===== config.mk =====
export PLATFORM = ihp-sg13g2
export DESIGN_NAME = rst_seq_ctrl
export DESIGN_NICKNAME = d
export VERILOG_FILES = /design/src/rtl/rst_seq_ctrl.sv
export SDC_FILE = /design/constraint.sdc
export NUM_CORES = 1
export LEC_CHECK = 0
export BUFFER_PORTS_ARGS = -buffer_cell sg13g2_buf_2
export CORE_MARGIN = 20
export CORE_UTILIZATION = 30
export DETAILED_ROUTE_END_ITERATION = 10
export PLACE_DENSITY = 0.51
export SETUP_SLACK_MARGIN = 0.3
export SLEW_MARGIN = 20
export SYNTH_ARGS = -nofsm -noshare
export SYNTH_HDL_FRONTEND = slang
export SYNTH_SLANG_ARGS = --single-unit
export TNS_END_PERCENT = 50

===== constraint.sdc =====
create_clock -name clk_100 -period 1.7 [get_ports clk_100]
set_input_delay 0.17 -clock clk_100 [delete_from_list [all_inputs] [get_ports clk_100]]
set_output_delay 0.17 -clock clk_100 [all_outputs]
set_load 0.02 [all_outputs]

===== src/rtl/rst_seq_ctrl.sv =====
// Power-up / recovery reset sequencer: releases SDRAM, camera-config and VGA resets
// in order, waits on each done handshake with a timeout, retries, then parks in ERR.
module rst_seq_ctrl #(
    parameter int unsigned DLY_PWR   = 10000,
    parameter int unsigned TIMEOUT   = 2000000,
    parameter int unsigned DLY_VGA   = 1000,
    parameter int unsigned MAX_RETRY = 2,
    parameter int unsigned CNT_W     = 32
) (
    input  logic       clk_100,
    input  logic       rst_n,
    input  logic       soft_rst_req,
    input  logic       sdram_init_done,
    input  logic       cam_cfg_done,
    output logic       rst_sdram_n,
    output logic       rst_cam_n,
    output logic       rst_vga_n,
    output logic [2:0] seq_state,
    output logic       seq_done,
    output logic       seq_err,
    output logic [1:0] retry_cnt
);

    typedef enum logic [2:0] {
        WAIT_PWR  = 3'd0,
        REL_SDRAM = 3'd1,
        REL_CAM   = 3'd2,
        REL_VGA   = 3'd3,
        RUN       = 3'd4,
        ERR       = 3'd5
    } state_t;

    localparam logic [CNT_W-1:0] PWR_LAST = CNT_W'(DLY_PWR - 1);
    localparam logic [CNT_W-1:0] TO_LAST  = CNT_W'(TIMEOUT - 1);
    localparam logic [CNT_W-1:0] VGA_LAST = CNT_W'(DLY_VGA - 1);
    localparam logic [1:0]       RETRY_LIMIT = 2'(MAX_RETRY);

    state_t           state_reg, state_next;
    logic [CNT_W-1:0] cnt_reg, cnt_next;
    logic [1:0]       retry_cnt_reg, retry_cnt_next;
    logic             fail;

    logic rst_sdram_n_reg, rst_cam_n_reg, rst_vga_n_reg;
    logic seq_done_reg, seq_err_reg;

    always_comb begin
        state_next     = state_reg;
        retry_cnt_next = retry_cnt_reg;
        fail           = 1'b0;

        case (state_reg)
            WAIT_PWR: begin
                if (cnt_reg == PWR_LAST) state_next = REL_SDRAM;
            end
            REL_SDRAM: begin
                // done wins over a simultaneous timeout
                if (sdram_init_done)        state_next = REL_CAM;
                else if (cnt_reg == TO_LAST) fail = 1'b1;
            end
            REL_CAM: begin
                if (cam_cfg_done)           state_next = REL_VGA;
                else if (cnt_reg == TO_LAST) fail = 1'b1;
            end
            REL_VGA: begin
                if (cnt_reg == VGA_LAST) state_next = RUN;
            end
            RUN: begin
                if (!sdram_init_done || !cam_cfg_done) fail = 1'b1;
            end
            ERR:     state_next = ERR;
            default: state_next = WAIT_PWR;
        endcase

        if (fail) begin
            if (retry_cnt_reg < RETRY_LIMIT) begin
                retry_cnt_next = retry_cnt_reg + 2'd1;
                state_next     = WAIT_PWR;
            end else begin
                state_next = ERR;
            end
        end

        if (soft_rst_req) begin
            state_next     = WAIT_PWR;
            retry_cnt_next = 2'd0;
        end

        // RUN and ERR dwell indefinitely, so the counter saturates rather than wraps
        if (soft_rst_req || (state_next != state_reg))
            cnt_next = '0;
        else if (cnt_reg != {CNT_W{1'b1}})
            cnt_next = cnt_reg + 1'b1;
        else
            cnt_next = cnt_reg;
    end

    always_ff @(posedge clk_100) begin
        if (!rst_n) begin
            state_reg       <= WAIT_PWR;
            cnt_reg         <= '0;
            retry_cnt_reg   <= 2'd0;
            rst_sdram_n_reg <= 1'b0;
            rst_cam_n_reg   <= 1'b0;
            rst_vga_n_reg   <= 1'b0;
            seq_done_reg    <= 1'b0;
            seq_err_reg     <= 1'b0;
        end else begin
            state_reg       <= state_next;
            cnt_reg         <= cnt_next;
            retry_cnt_reg   <= retry_cnt_next;
            // outputs decoded from the next state so they change on the transition edge
            rst_sdram_n_reg <= (state_next == REL_SDRAM) || (state_next == REL_CAM) ||
                               (state_next == REL_VGA)   || (state_next == RUN);
            rst_cam_n_reg   <= (state_next == REL_CAM) || (state_next == REL_VGA) ||
                               (state_next == RUN);
            rst_vga_n_reg   <= (state_next == RUN);
            seq_done_reg    <= (state_next == RUN);
            seq_err_reg     <= (state_next == ERR);
        end
    end

    assign rst_sdram_n = rst_sdram_n_reg;
    assign rst_cam_n   = rst_cam_n_reg;
    assign rst_vga_n   = rst_vga_n_reg;
    assign seq_state   = state_reg;
    assign seq_done    = seq_done_reg;
    assign seq_err     = seq_err_reg;
    assign retry_cnt   = retry_cnt_reg;

endmodule

# Yosys cells after proc, flatten, opt, wreduce, memory -nomap -nowiden
# Cells that the tools add are included.
# word_totals
reg_bits	41
input_bits	5
output_inout_bits	10
word_cells	52
# classes
addsub	2
magnitude_cmp	1
n_eq_ne	15
n_mux	13
bitwise	1
reduce_logical	13
# op_table
op	n
$add A32 B1 Y32 const B	1
$eq A32 B10 Y1 const B	1
$eq A32 B14 Y1 const B	1
$eq A32 B21 Y1 const B	1
$ne A32 B32 Y1 const B	1
$mux W3	7
$pmux W3 S6	1
$eq A3 B2 Y1 const B	4
$eq A3 B3 Y1 const B	4
$logic_or A1 B1 Y1	7
$eq A3 B1 Y1 const B	2
$mux W1	4
$reduce_or A2 Y1	2
$logic_not A3 Y1	1
$ne A3 B3 Y1	1
$pmux W1 S3	1
$add A2 B1 Y2 const B	1
$logic_not A1 Y1	2
$lt A2 B2 Y1 const B	1
$reduce_and A2 Y1	1
$not A1 Y1	1

# Logic depth before layout (Yosys ltp)
# Gate-level depths: netlist (run 1).
# logic_depth
word_depth	10
depth_mapped	10
ltp_nobuf	8

# Worst setup path before layout (run 1)
# Ideal clock, no wire load.
# synth_timing
path_type	register to register
startpoint	register cnt_reg[1]
endpoint	register cnt_reg[0]
setup_time_ns	0.132
arrival_time_ns	1.355
t_required_ns	1.568
setup_slack_ns	0.213
path_stages_with_launch	10
n_path_buf	2
period_less_slack_ns	1.487
cell_sequence	dfrbpq_1 and4_1 nand3_1 buf_4 or2_2 o21ai_1 o21ai_1 a21oi_2 buf_8 a221oi_1
# synth_between
elab_chain_cells	9
elab_cells_between_ends	16
cone_classes	eq/ne: 5; mux: 9; reduce/logical: 2
# synth_rtl
item	line	text
from (decl)	39	logic [CNT_W-1:0] cnt_reg, cnt_next;
from (signal assigned)	109	cnt_reg <= cnt_next;
$eq A32 B21 Y1	58, 62	
$mux W1	58, 62	
$mux W1, on equally long branches	61, 57	
$pmux W1 S3	51	case (state_reg)
$mux W3	74	if (fail) begin
$mux W3	83	if (soft_rst_req) begin
$ne A3 B3 Y1	89	if (soft_rst_req || (state_next != state_reg))
$logic_or A1 B1 Y1	89	
$reduce_or A2 Y1 (no source line)	n/a	
# Parallel ways exist; a longest one is shown, timed or not.
# A chain may end at the register's enable or synchronous reset.

# Final worst setup path (run 1)
# layout_timing
startpoint	register cnt_reg[17]
endpoint	register cnt_reg[20]
# The elaborated chain is that of the path after synthesis.

==> flow_summary.json, run 1 <==
{
  "io_buffers": 14,
  "cts_root_buffer": "buf_4",
  "fanout_violations": 0,
  "num_vias": 2560,
  "cts_buffers": 9,
  "final_common_cell": "buf_1",
  "status": "completed",
  "final.period_utilization_pct": 94.33,
  "cp-end-kind": "register",
  "dieArea_um2": 27530,
  "worst_pin_slew_ns": 0.2742,
  "synth_seq_cells": 41,
  "grt_pass1_vias": 2621,
  "num_antenna_cells": 0,
  "hold_start": "rst_n",
  "layout-drive-gt1-share_pct": 27.78,
  "drcViolationCount": 0,
  "hold_ws_ns": 0.1060,
  "worst-path-buf-inv": 2,
  "routed_via_density": 5.689,
  "grt.total_usage_pct": 5.016,
  "cp-start-kind": "register",
  "worstHoldPathCells": 2,
  "postRouteAntennaNets": 0,
  "crit_cells": 9,
  "drt-initial-drc-count": 150,
  "wl_mm": 10.22,
  "worst_slack_ns": 0.09638,
  "largest_register_ff_count": 32,
  "hpwl_mm": 7.320,
  "slowest_delay_ns": 0.24,
  "crit_chain": "and4_1 -> nand4_1 -> or3_2 -> o21ai_1 -> o21ai_1 -> a21oi_2 -> buf_8 -> buf_4 -> a21oi_2",
  "yosysSeqAreaShare_pct": 42.22,
  "clock_latency_ns": 0.24,
  "worstSetupPathType": "register to register",
  "synth.distinct_cells": 33,
  "syn2layout_area_growth_pct": 33.18,
  "pre_cts_ws_ns": -0.01299,
  "cts_hold_buf": 0,
  "final_cell_mix": "buf_1 (59), nand3_1 (41), tiehi (41), a21oi_2 (29), buf_2 (27)",
  "max_slew_margin_pct": 89.07,
  "p_leak_nw": 578.5,
  "layout.nets": 450,
  "finalWeightedCongestion": 0.5007,
  "cts_tree": "built",
  "critPathSlowestCell": "or3_2",
  "grt_overflow_total": 0,
  "wire_per_inst_um": 22.70,
  "syn_area_um2": 4757,
  "antenna_found_initial": 0,
  "rows": 32,
  "taps": 0,
  "drv_slew": 0,
  "comb_power_share_pct": 2.4,
  "startpoint": "cnt_reg[17]",
  "finalHoldViolCount": 0,
  "ir_drop_v": 0.004708,
  "ios": 15,
  "r2r-start": "cnt_reg[17]",
  "fin_skew_ns": 0.01155,
  "min_period_ns": 1.604,
  "fmax_mhz": 623.6,
  "setup_viol": 0,
  "power_density_nw_per_um2": 284.7,
  "cpLargestDelayFamily": "simple AND/OR/NAND/NOR gates",
  "ctsHtreeMaxLevel": 3,
  "reg2reg_depth": 9,
  "start_util_pct": 31.27,
  "worst_ep_arrival_time_ns": 1.72,
  "ys_warn_count": 1,
  "core-area_um2": 15210,
  "cts_buffer_depth": 2,
  "synth.avg_cell_area_um2": 15.55,
  "pwr-share-seq_pct": 72.4,
  "grt_pass1_wl_mm": 16.09,
  "switching_share_pct": 15.35,
  "power.switching_w": 0.0002768,
  "cts_sinks": 41,
  "worstHoldPathType": "primary input to register",
  "die_h_um": 165.9,
  "grt_max_degree": 9,
  "die_x_um": 165.9,
  "max_cap_viol_count": 0,
  "internal_power_w": 0.001526,
  "p_clk_share_pct": 25.2,
  "synth_cells": 306,
  "worstPathRequired_ns": 1.82,
  "rsz0062_at_grt": "yes",
  "cts.clk_slew.worst_paths_ns": 0.05,
  "cp_max_fo": 8,
  "drtPass1Iterations": 4
}
area by class of cell:
| cell class | instances | area, µm² |
|---|---|---|
| multi-input combinational | 229 | 2602 |
| clock buffer | 9 | 130.6 |
| tie | 41 | 297.6 |
| timing repair buffer | 107 | 1139 |
| clock inverter | 7 | 38.10 |
| inverter | 16 | 88.91 |
| fill | 983 | 8876 |
| sequential | 41 | 2039 |
what timing repair did:
item                       4_1_cts  5_1_grt
setup buffers                   35       11
gates resized for setup         43       20
setup endpoints to repair       39       41
pin swaps                       18       16
hold endpoints to repair         0        0
cell usage after synthesis (all sizes together):
master / n / area share [%]
nor2b: 6 / 1.1
tiehi: 1 / 0.15
and2: 8 / 1.5
inv: 16 / 1.8
or4: 3 / 0.95
nor3: 12 / 2.3
o21ai: 10 / 1.9
or3: 5 / 1.4
nor2: 15 / 2.3
dfrbpq: 41 / 42
nand3: 41 / 7.8
a21oi: 34 / 6.6
and3: 6 / 1.6
nor4: 7 / 2.1
xor2: 4 / 1.2
nand4: 21 / 4.8
nand2: 15 / 2.3
or2: 3 / 0.65
a21o: 2 / 0.53
and4: 7 / 2.2
a22oi: 3 / 0.68
xnor2: 21 / 6.4
a221oi: 6 / 1.8
buf: 19 / 5.6
power groups by stage:
stage | Sequential, W | Clock [W] | Combinational (W)
6_report | 0.00131 | 0.000454 | 0.0000437
5_1_grt | 0.00130 | 0.000516 | 0.0000491
4_1_cts | 0.00130 | 0.000472 | 0.0000379
3_5_place_dp | 0.00132 | 0 | 0.0000325
3_3_place_gp | 0.00132 | 0 | 0.0000326
2_1_floorplan | 0.00132 | 0 | 0.0000226
path summary, 6_finish.rpt:
path / endpoint / slack (ns)
setup / recovery: cnt_reg[20] / 0.1
hold / removal: seq_state[0] / 0.11
setup reg to reg: cnt_reg[20] / 0.1
hold reg to reg: cnt_reg[0] / 0.31
through the flow:
stage	setup TNS (ns)	cell area [µm²]	cells	power, W	util (%)
CTS	0	6151	439	0.001815	40.43
global route	-0.09320	6336	450	0.001869	41.65
global placement	-0.2088	5470	388	0.001356	35.96
detailed placement	-0.03669	5470	388	0.001356	35.96
floorplan	0	5140	346	0.001346	-
finish	0	6336	450	0.001804	41.65
worst register-to-register path, stage delays in order (launching register included):
cell      delay [ns]
dfrbpq_2        0.22
and4_1          0.17
nand4_1         0.14
or3_2           0.24
o21ai_1         0.14
o21ai_1         0.12
a21oi_2         0.16
buf_8           0.13
buf_4           0.11
a21oi_2         0.05
metal layers:
layer | GRT usage, % | wire length (µm) | up-vias | part of all wire [%]
Metal5 | 0 | 0 | - | 0
Metal4 | 0 | 292 | 0 | 2.9
Metal3 | 8.451 | 4574 | 63 | 45
Metal2 | 12.00 | 5351 | 1116 | 52
Metal1 | - | - | 1381 | -
kinds of logic after synthesis:
kind of cell,Yosys count,share of synthesized area [%]
buffers and inverters,35,7.399
flip-flops,41,42.22
AND/OR/NAND/NOR,149,31.05
XOR/XNOR,25,7.628
AO/OA/AOI/OAI,55,11.55
other,1,0.1526
Power figures use the tool's default switching activity.
==> run 2, diff against run 1 <==
Settings changed: PLACE_DENSITY 0.51 to 0.48.
==> run 2 against run 1 <==
Non-clock buffer count stayed put. Core utilization increased by 0.18 points. Critical path depth increased by 1. Via count rose by 2.9%. Register-to-register slack about the same. Design area rose by 0.43%. Count of clock-buffer cells in the layout unchanged. Sequential share of layout area about the same. Clock power fell by 1%. Critical endpoint is now cnt_reg[27].
==> flow_summary.json, run 2 (synthesis results as in run 1) <==
{
  "syn2layout_area_growth_pct": 33.75,
  "max_slew_margin_pct": 89.16,
  "grt_pass1_wl_mm": 15.70,
  "final_cell_mix": "buf_1 (55), nand3_1 (41), tiehi (41), buf_2 (30), inv_1 (23)",
  "rows": 32,
  "busiest_layer": "Metal2",
  "start_util_pct": 31.27,
  "fin_skew_ns": 0.006080,
  "grt_max_degree": 9,
  "cts_buffer_depth": 2,
  "largest_register_ff_count": 32,
  "cts_sinks": 41,
  "finalHoldViolCount": 0,
  "layout-drive-gt1-share_pct": 27.78,
  "setup_viol": 0,
  "die_h_um": 165.9,
  "worst-path-buf-inv": 3,
  "p_total_w": 0.001802,
  "cp-start-kind": "register",
  "max_cap_viol_count": 0,
  "grt_overflow_total": 0,
  "drv_slew": 0,
  "taps": 0,
  "fin_area_um2": 6363,
  "final_common_cell": "buf_1",
  "rsz0062_at_grt": "yes",
  "pre_cts_ws_ns": 0.02662,
  "grtUsagemetal2_pct": 11.58,
  "ios": 15,
  "min_period_ns": 1.603,
  "drtPass1Iterations": 4,
  "fmax_mhz": 623.7,
  "postPlaceCellArea_um2": 5474,
  "cts_buffers": 9,
  "crit_chain": "and4_2 -> nand3_1 -> buf_1 -> nor3_2 -> a21oi_2 -> nor2_1 -> a21oi_2 -> buf_8 -> buf_16 -> a221oi_1",
  "cts_root_buffer": "buf_4",
  "slowest_delay_ns": 0.23,
  "drcViolationCount": 0,
  "cts.clk_slew.worst_paths_ns": 0.05,
  "status": "completed",
  "worst_ep_arrival_time_ns": 1.68,
  "worst_slack_ns": 0.09668,
  "cpLargestDelayFamily": "simple AND/OR/NAND/NOR gates",
  "regArea_um2": 2048,
  "antenna_found_initial": 0,
  "grt.total_usage_pct": 4.836,
  "metal3_usage_pct": 8.116,
  "p_leak_nw": 580.4,
  "power_density_nw_per_um2": 283.2,
  "postRouteAntennaNets": 0,
  "n_fill_cell": 968,
  "worstPathRequired_ns": 1.78,
  "hold_ws_ns": 0.1001,
  "core-area_um2": 15210,
  "final.period_utilization_pct": 94.31,
  "hpwl_mm": 7.181,
  "ir_drop_v": 0.004183,
  "die_x_um": 165.9,
  "clock_latency_ns": 0.23,
  "r2r_setup_slack_ns": 0.1,
  "worstHoldPathType": "primary input to register",
  "fin_setup_tns_ns": 0,
  "routed_via_density": 5.853,
  "grt_pass1_vias": 2619,
  "layout.nets": 450,
  "finalWeightedCongestion": 0.5068,
  "critPathMostFrequentCell": "a21oi_2",
  "cp-end-kind": "register",
  "multi_input_area_um2": 2569,
  "wl_mm": 10.16,
  "worstSetupPathType": "register to register",
  "dieArea_um2": 27530,
  "drt-initial-drc-count": 151,
  "fanout_violations": 0,
  "groute.layer.metal4.usage_pct": 0.03248,
  "ctsHtreeMaxLevel": 3,
  "num_antenna_cells": 0,
  "cts_tree": "built",
  "worst_pin_slew_ns": 0.2718,
  "cp_max_fo": 8,
  "io_buffers": 14,
  "wire_per_inst_um": 22.59,
  "critPathSlowestCell": "dfrbpq_1",
  "num_vias": 2634
}
## run 2: repair_timing
item                                    4_1_cts  5_1_grt
endpoints found under the setup margin       39       40
resized for setup                            30       39
pin swaps                                    17       31
hold buffers                                  0        0
setup buffers                                21       24
## run 2: area by class of cell
cell class                      instances  share of cell area [%]
Multi-Input combinational cell        229                   40.38
Clock inverter                          7                  0.5988
Sequential cell                        41                   32.19
Clock buffer                            9                   2.053
Tie cell                               41                   4.676
Inverter                               16                   1.369
Timing Repair Buffer                  107                   18.73
## run 2: worst reg2reg max path, stage by stage (launching register included)
cell and delay [ns]:
dfrbpq_1 0.23, and4_2 0.23, nand3_1 0.14, buf_1 0.11, nor3_2 0.12, a21oi_2 0.10, nor2_1 0.09, a21oi_2 0.07
buf_8 0.12, buf_16 0.08, a221oi_1 0.16
## run 2: power breakdown
part	total, W	internal [W]	switching, W
Combinational	0.0000457	0.0000181	0.0000275
Sequential	0.00131	0.00131	0.00000237
Clock	0.000449	0.000207	0.000241
## run 2: layer usage
metal   wire, µm  up-vias
Metal5         0        -
Metal1         -     1381
Metal4       326        0
Metal2      5334     1189
Metal3      4503       64
## run 2: worst paths after layout
check | to | from | depth (start not counted)
max | cnt_reg[27] | cnt_reg[5] | 10
min | seq_state[0] | rst_n | 2
max reg2reg | cnt_reg[27] | cnt_reg[5] | 10
min reg2reg | cnt_reg[0] | cnt_reg[0] | 1
## run 2: through the flow
step                      util (%)  cells
after CTS                    39.16    426
after global placement       35.99    389
final                        41.83    450
after floorplan                  -    346
after global routing         41.83    450
after detailed placement     35.99    389
==> run 3, diff against run 2 <==
Settings changed: CORE_ASPECT_RATIO from default to 0.7.
==> run 3 against run 2 <==
Clock skew fell by 0.0030 ns. Sequential power barely moved. Highest routed layer unchanged. Critical path type unchanged. Critical path depth fell by 1. Largest cell class unchanged. Register-to-register slack improved by 0.05 ns.
==> flow_summary.json, run 3 (synthesis results as in run 1) <==
{
  "stdcell_count": 421,
  "max_cap_viol_count": 0,
  "finalWeightedCongestion": 0.4531,
  "status": "completed",
  "grt.total_usage_pct": 5.071,
  "start_util_pct": 31.03,
  "comb_power_share_pct": 1.7,
  "taps": 0,
  "postRouteAntennaNets": 0,
  "p_total_w": 0.002023,
  "layout.nets": 421,
  "final_cell_mix": "nand3_1 (41), tiehi (41), buf_1 (41), dfrbpq_1 (27), buf_2 (25)",
  "die_x_um": 190.5,
  "cts_buffer_depth": 2,
  "grt_max_degree": 9,
  "largest_register_ff_count": 32,
  "pre_cts_ws_ns": 0.06253,
  "min_period_ns": 1.557,
  "cpLargestDelayFamily": "simple AND/OR/NAND/NOR gates",
  "clock_latency_ns": 0.18,
  "cts_root_buffer": "buf_8",
  "die_h_um": 145.4,
  "hpwl_mm": 7.662,
  "cts_tree": "built",
  "fanout_violations": 0,
  "worst_ep_arrival_time_ns": 1.60,
  "power.switching_w": 0.0003021,
  "grt_overflow_total": 0,
  "critPathSlowestCell": "or3_2",
  "startpoint": "cnt_reg[19]",
  "rsz0062_at_grt": "yes",
  "wl_metal2_mm": 4.962,
  "reg2reg_depth": 9,
  "r2r-start": "cnt_reg[19]",
  "antenna_found_initial": 0,
  "cts_buffers": 9,
  "rows": 27,
  "worst_pin_slew_ns": 0.2392,
  "worst-path-buf-inv": 2,
  "core-area_um2": 15330,
  "fmax_mhz": 642.4,
  "cp_max_fo": 8,
  "routed_via_density": 5.905,
  "cp-start-kind": "register",
  "layout-drive-gt1-share_pct": 23.75,
  "wire_per_inst_um": 24.06,
  "r2r_end": "cnt_reg[27]",
  "wl_metal3_mm": 4.972,
  "drtPass1Iterations": 5,
  "grt_pass1_wl_mm": 16.03,
  "critPathMostFrequentCell": "o21ai_1",
  "worstPathRequired_ns": 1.74,
  "dr_wl_metal4_um": 194,
  "cts_hold_buf": 0,
  "p_clk_share_pct": 33.4,
  "crit_chain": "and4_1 -> nand4_1 -> or3_2 -> o21ai_1 -> o21ai_1 -> a21oi_2 -> buf_8 -> buf_16 -> a221oi_1",
  "ctsHtreeMaxLevel": 3,
  "n_fill_cell": 971,
  "pwr-share-seq_pct": 64.9,
  "drcViolationCount": 0,
  "crit_cells": 9,
  "ios": 15,
  "worstHoldPathType": "primary input to register",
  "setup_viol": 0,
  "final.period_utilization_pct": 91.56,
  "num_vias": 2486,
  "worstSetupPathType": "register to register",
  "syn2layout_area_growth_pct": 28.07,
  "p_leak_nw": 607.1,
  "ir_drop_v": 0.004021,
  "dpl.cell_count": 386,
  "cts_sinks": 41,
  "cp-end-kind": "register",
  "num_antenna_cells": 0,
  "slowest_delay_ns": 0.25,
  "drv_slew": 0,
  "crit_end": "cnt_reg[27]",
  "fin_setup_tns_ns": 0,
  "cts.clk_slew.worst_paths_ns": 0.03,
  "worst_slack_ns": 0.1434,
  "finalHoldViolCount": 0,
  "r2r_setup_slack_ns": 0.14,
  "wl_mm": 10.13,
  "fin_skew_ns": 0.003122,
  "max_slew_margin_pct": 90.46,
  "power_density_nw_per_um2": 332.0,
  "switching_share_pct": 14.93,
  "dieArea_um2": 27690,
  "drt-initial-drc-count": 89,
  "internal_power_w": 0.001720,
  "grt_pass1_vias": 2581,
  "io_buffers": 14
}
## run 3: how the worst min path moves through the flow
stage | startpoint | endpoint | slack [ns] | depth (start not counted)
5_1_grt | rst_n | seq_state[0] | 0.16 | 2
2_1_floorplan | rst_n | seq_state[0] | 0.26 | 1
3_3_place_gp | retry_cnt[0] | retry_cnt[1] | 0.31 | 2
3_5_place_dp | cnt_reg[0] | cnt_reg[0] | 0.32 | 1
4_1_cts | rst_n | seq_state[0] | 0.16 | 2
6_report | rst_n | seq_state[0] | 0.16 | 2
## run 3: layer usage
metal	vias up	track usage, %	share of wire (%)
Metal1	1328	-	-
Metal2	1121	11.06	49
Metal3	37	9.368	49
Metal4	0	0	1.9
Metal5	-	0	0
## run 3: repair_timing
action / in CTS / in global routing
gates resized for setup: 25 / 13
endpoints found under the setup margin: 39 / 39
setup buffers: 15 / 4
pin swaps: 14 / 21
## run 3: power by group through the flow
stage | registers (W) | clock network (W) | logic, W
3_5_place_dp | 0.00132 | 0 | 0.0000331
5_1_grt | 0.00131 | 0.000735 | 0.0000405
6_report | 0.00131 | 0.000675 | 0.0000350
4_1_cts | 0.00131 | 0.000693 | 0.0000341
3_3_place_gp | 0.00132 | 0 | 0.0000335
2_1_floorplan | 0.00132 | 0 | 0.0000226
## run 3: layout make-up
cell class,count,area (µm²),area share [%]
multi-input combinational,229,2564,42.08
clock inverter,7,38.10,0.6254
sequential,41,2034,33.38
timing repair buffer,78,858.2,14.09
clock buffer,9,212.3,3.484
inverter,16,88.91,1.459
tie,41,297.6,4.884
## run 3: through the flow
step	hold WS, ns	util [%]	cell area (µm²)
after floorplan	0.2605	-	5140
after global placement	0.3131	35.77	5485
after detailed placement	0.3248	35.77	5485
after CTS	0.1557	39.10	5995
after global routing	0.1590	39.73	6093
final	0.1644	39.73	6093
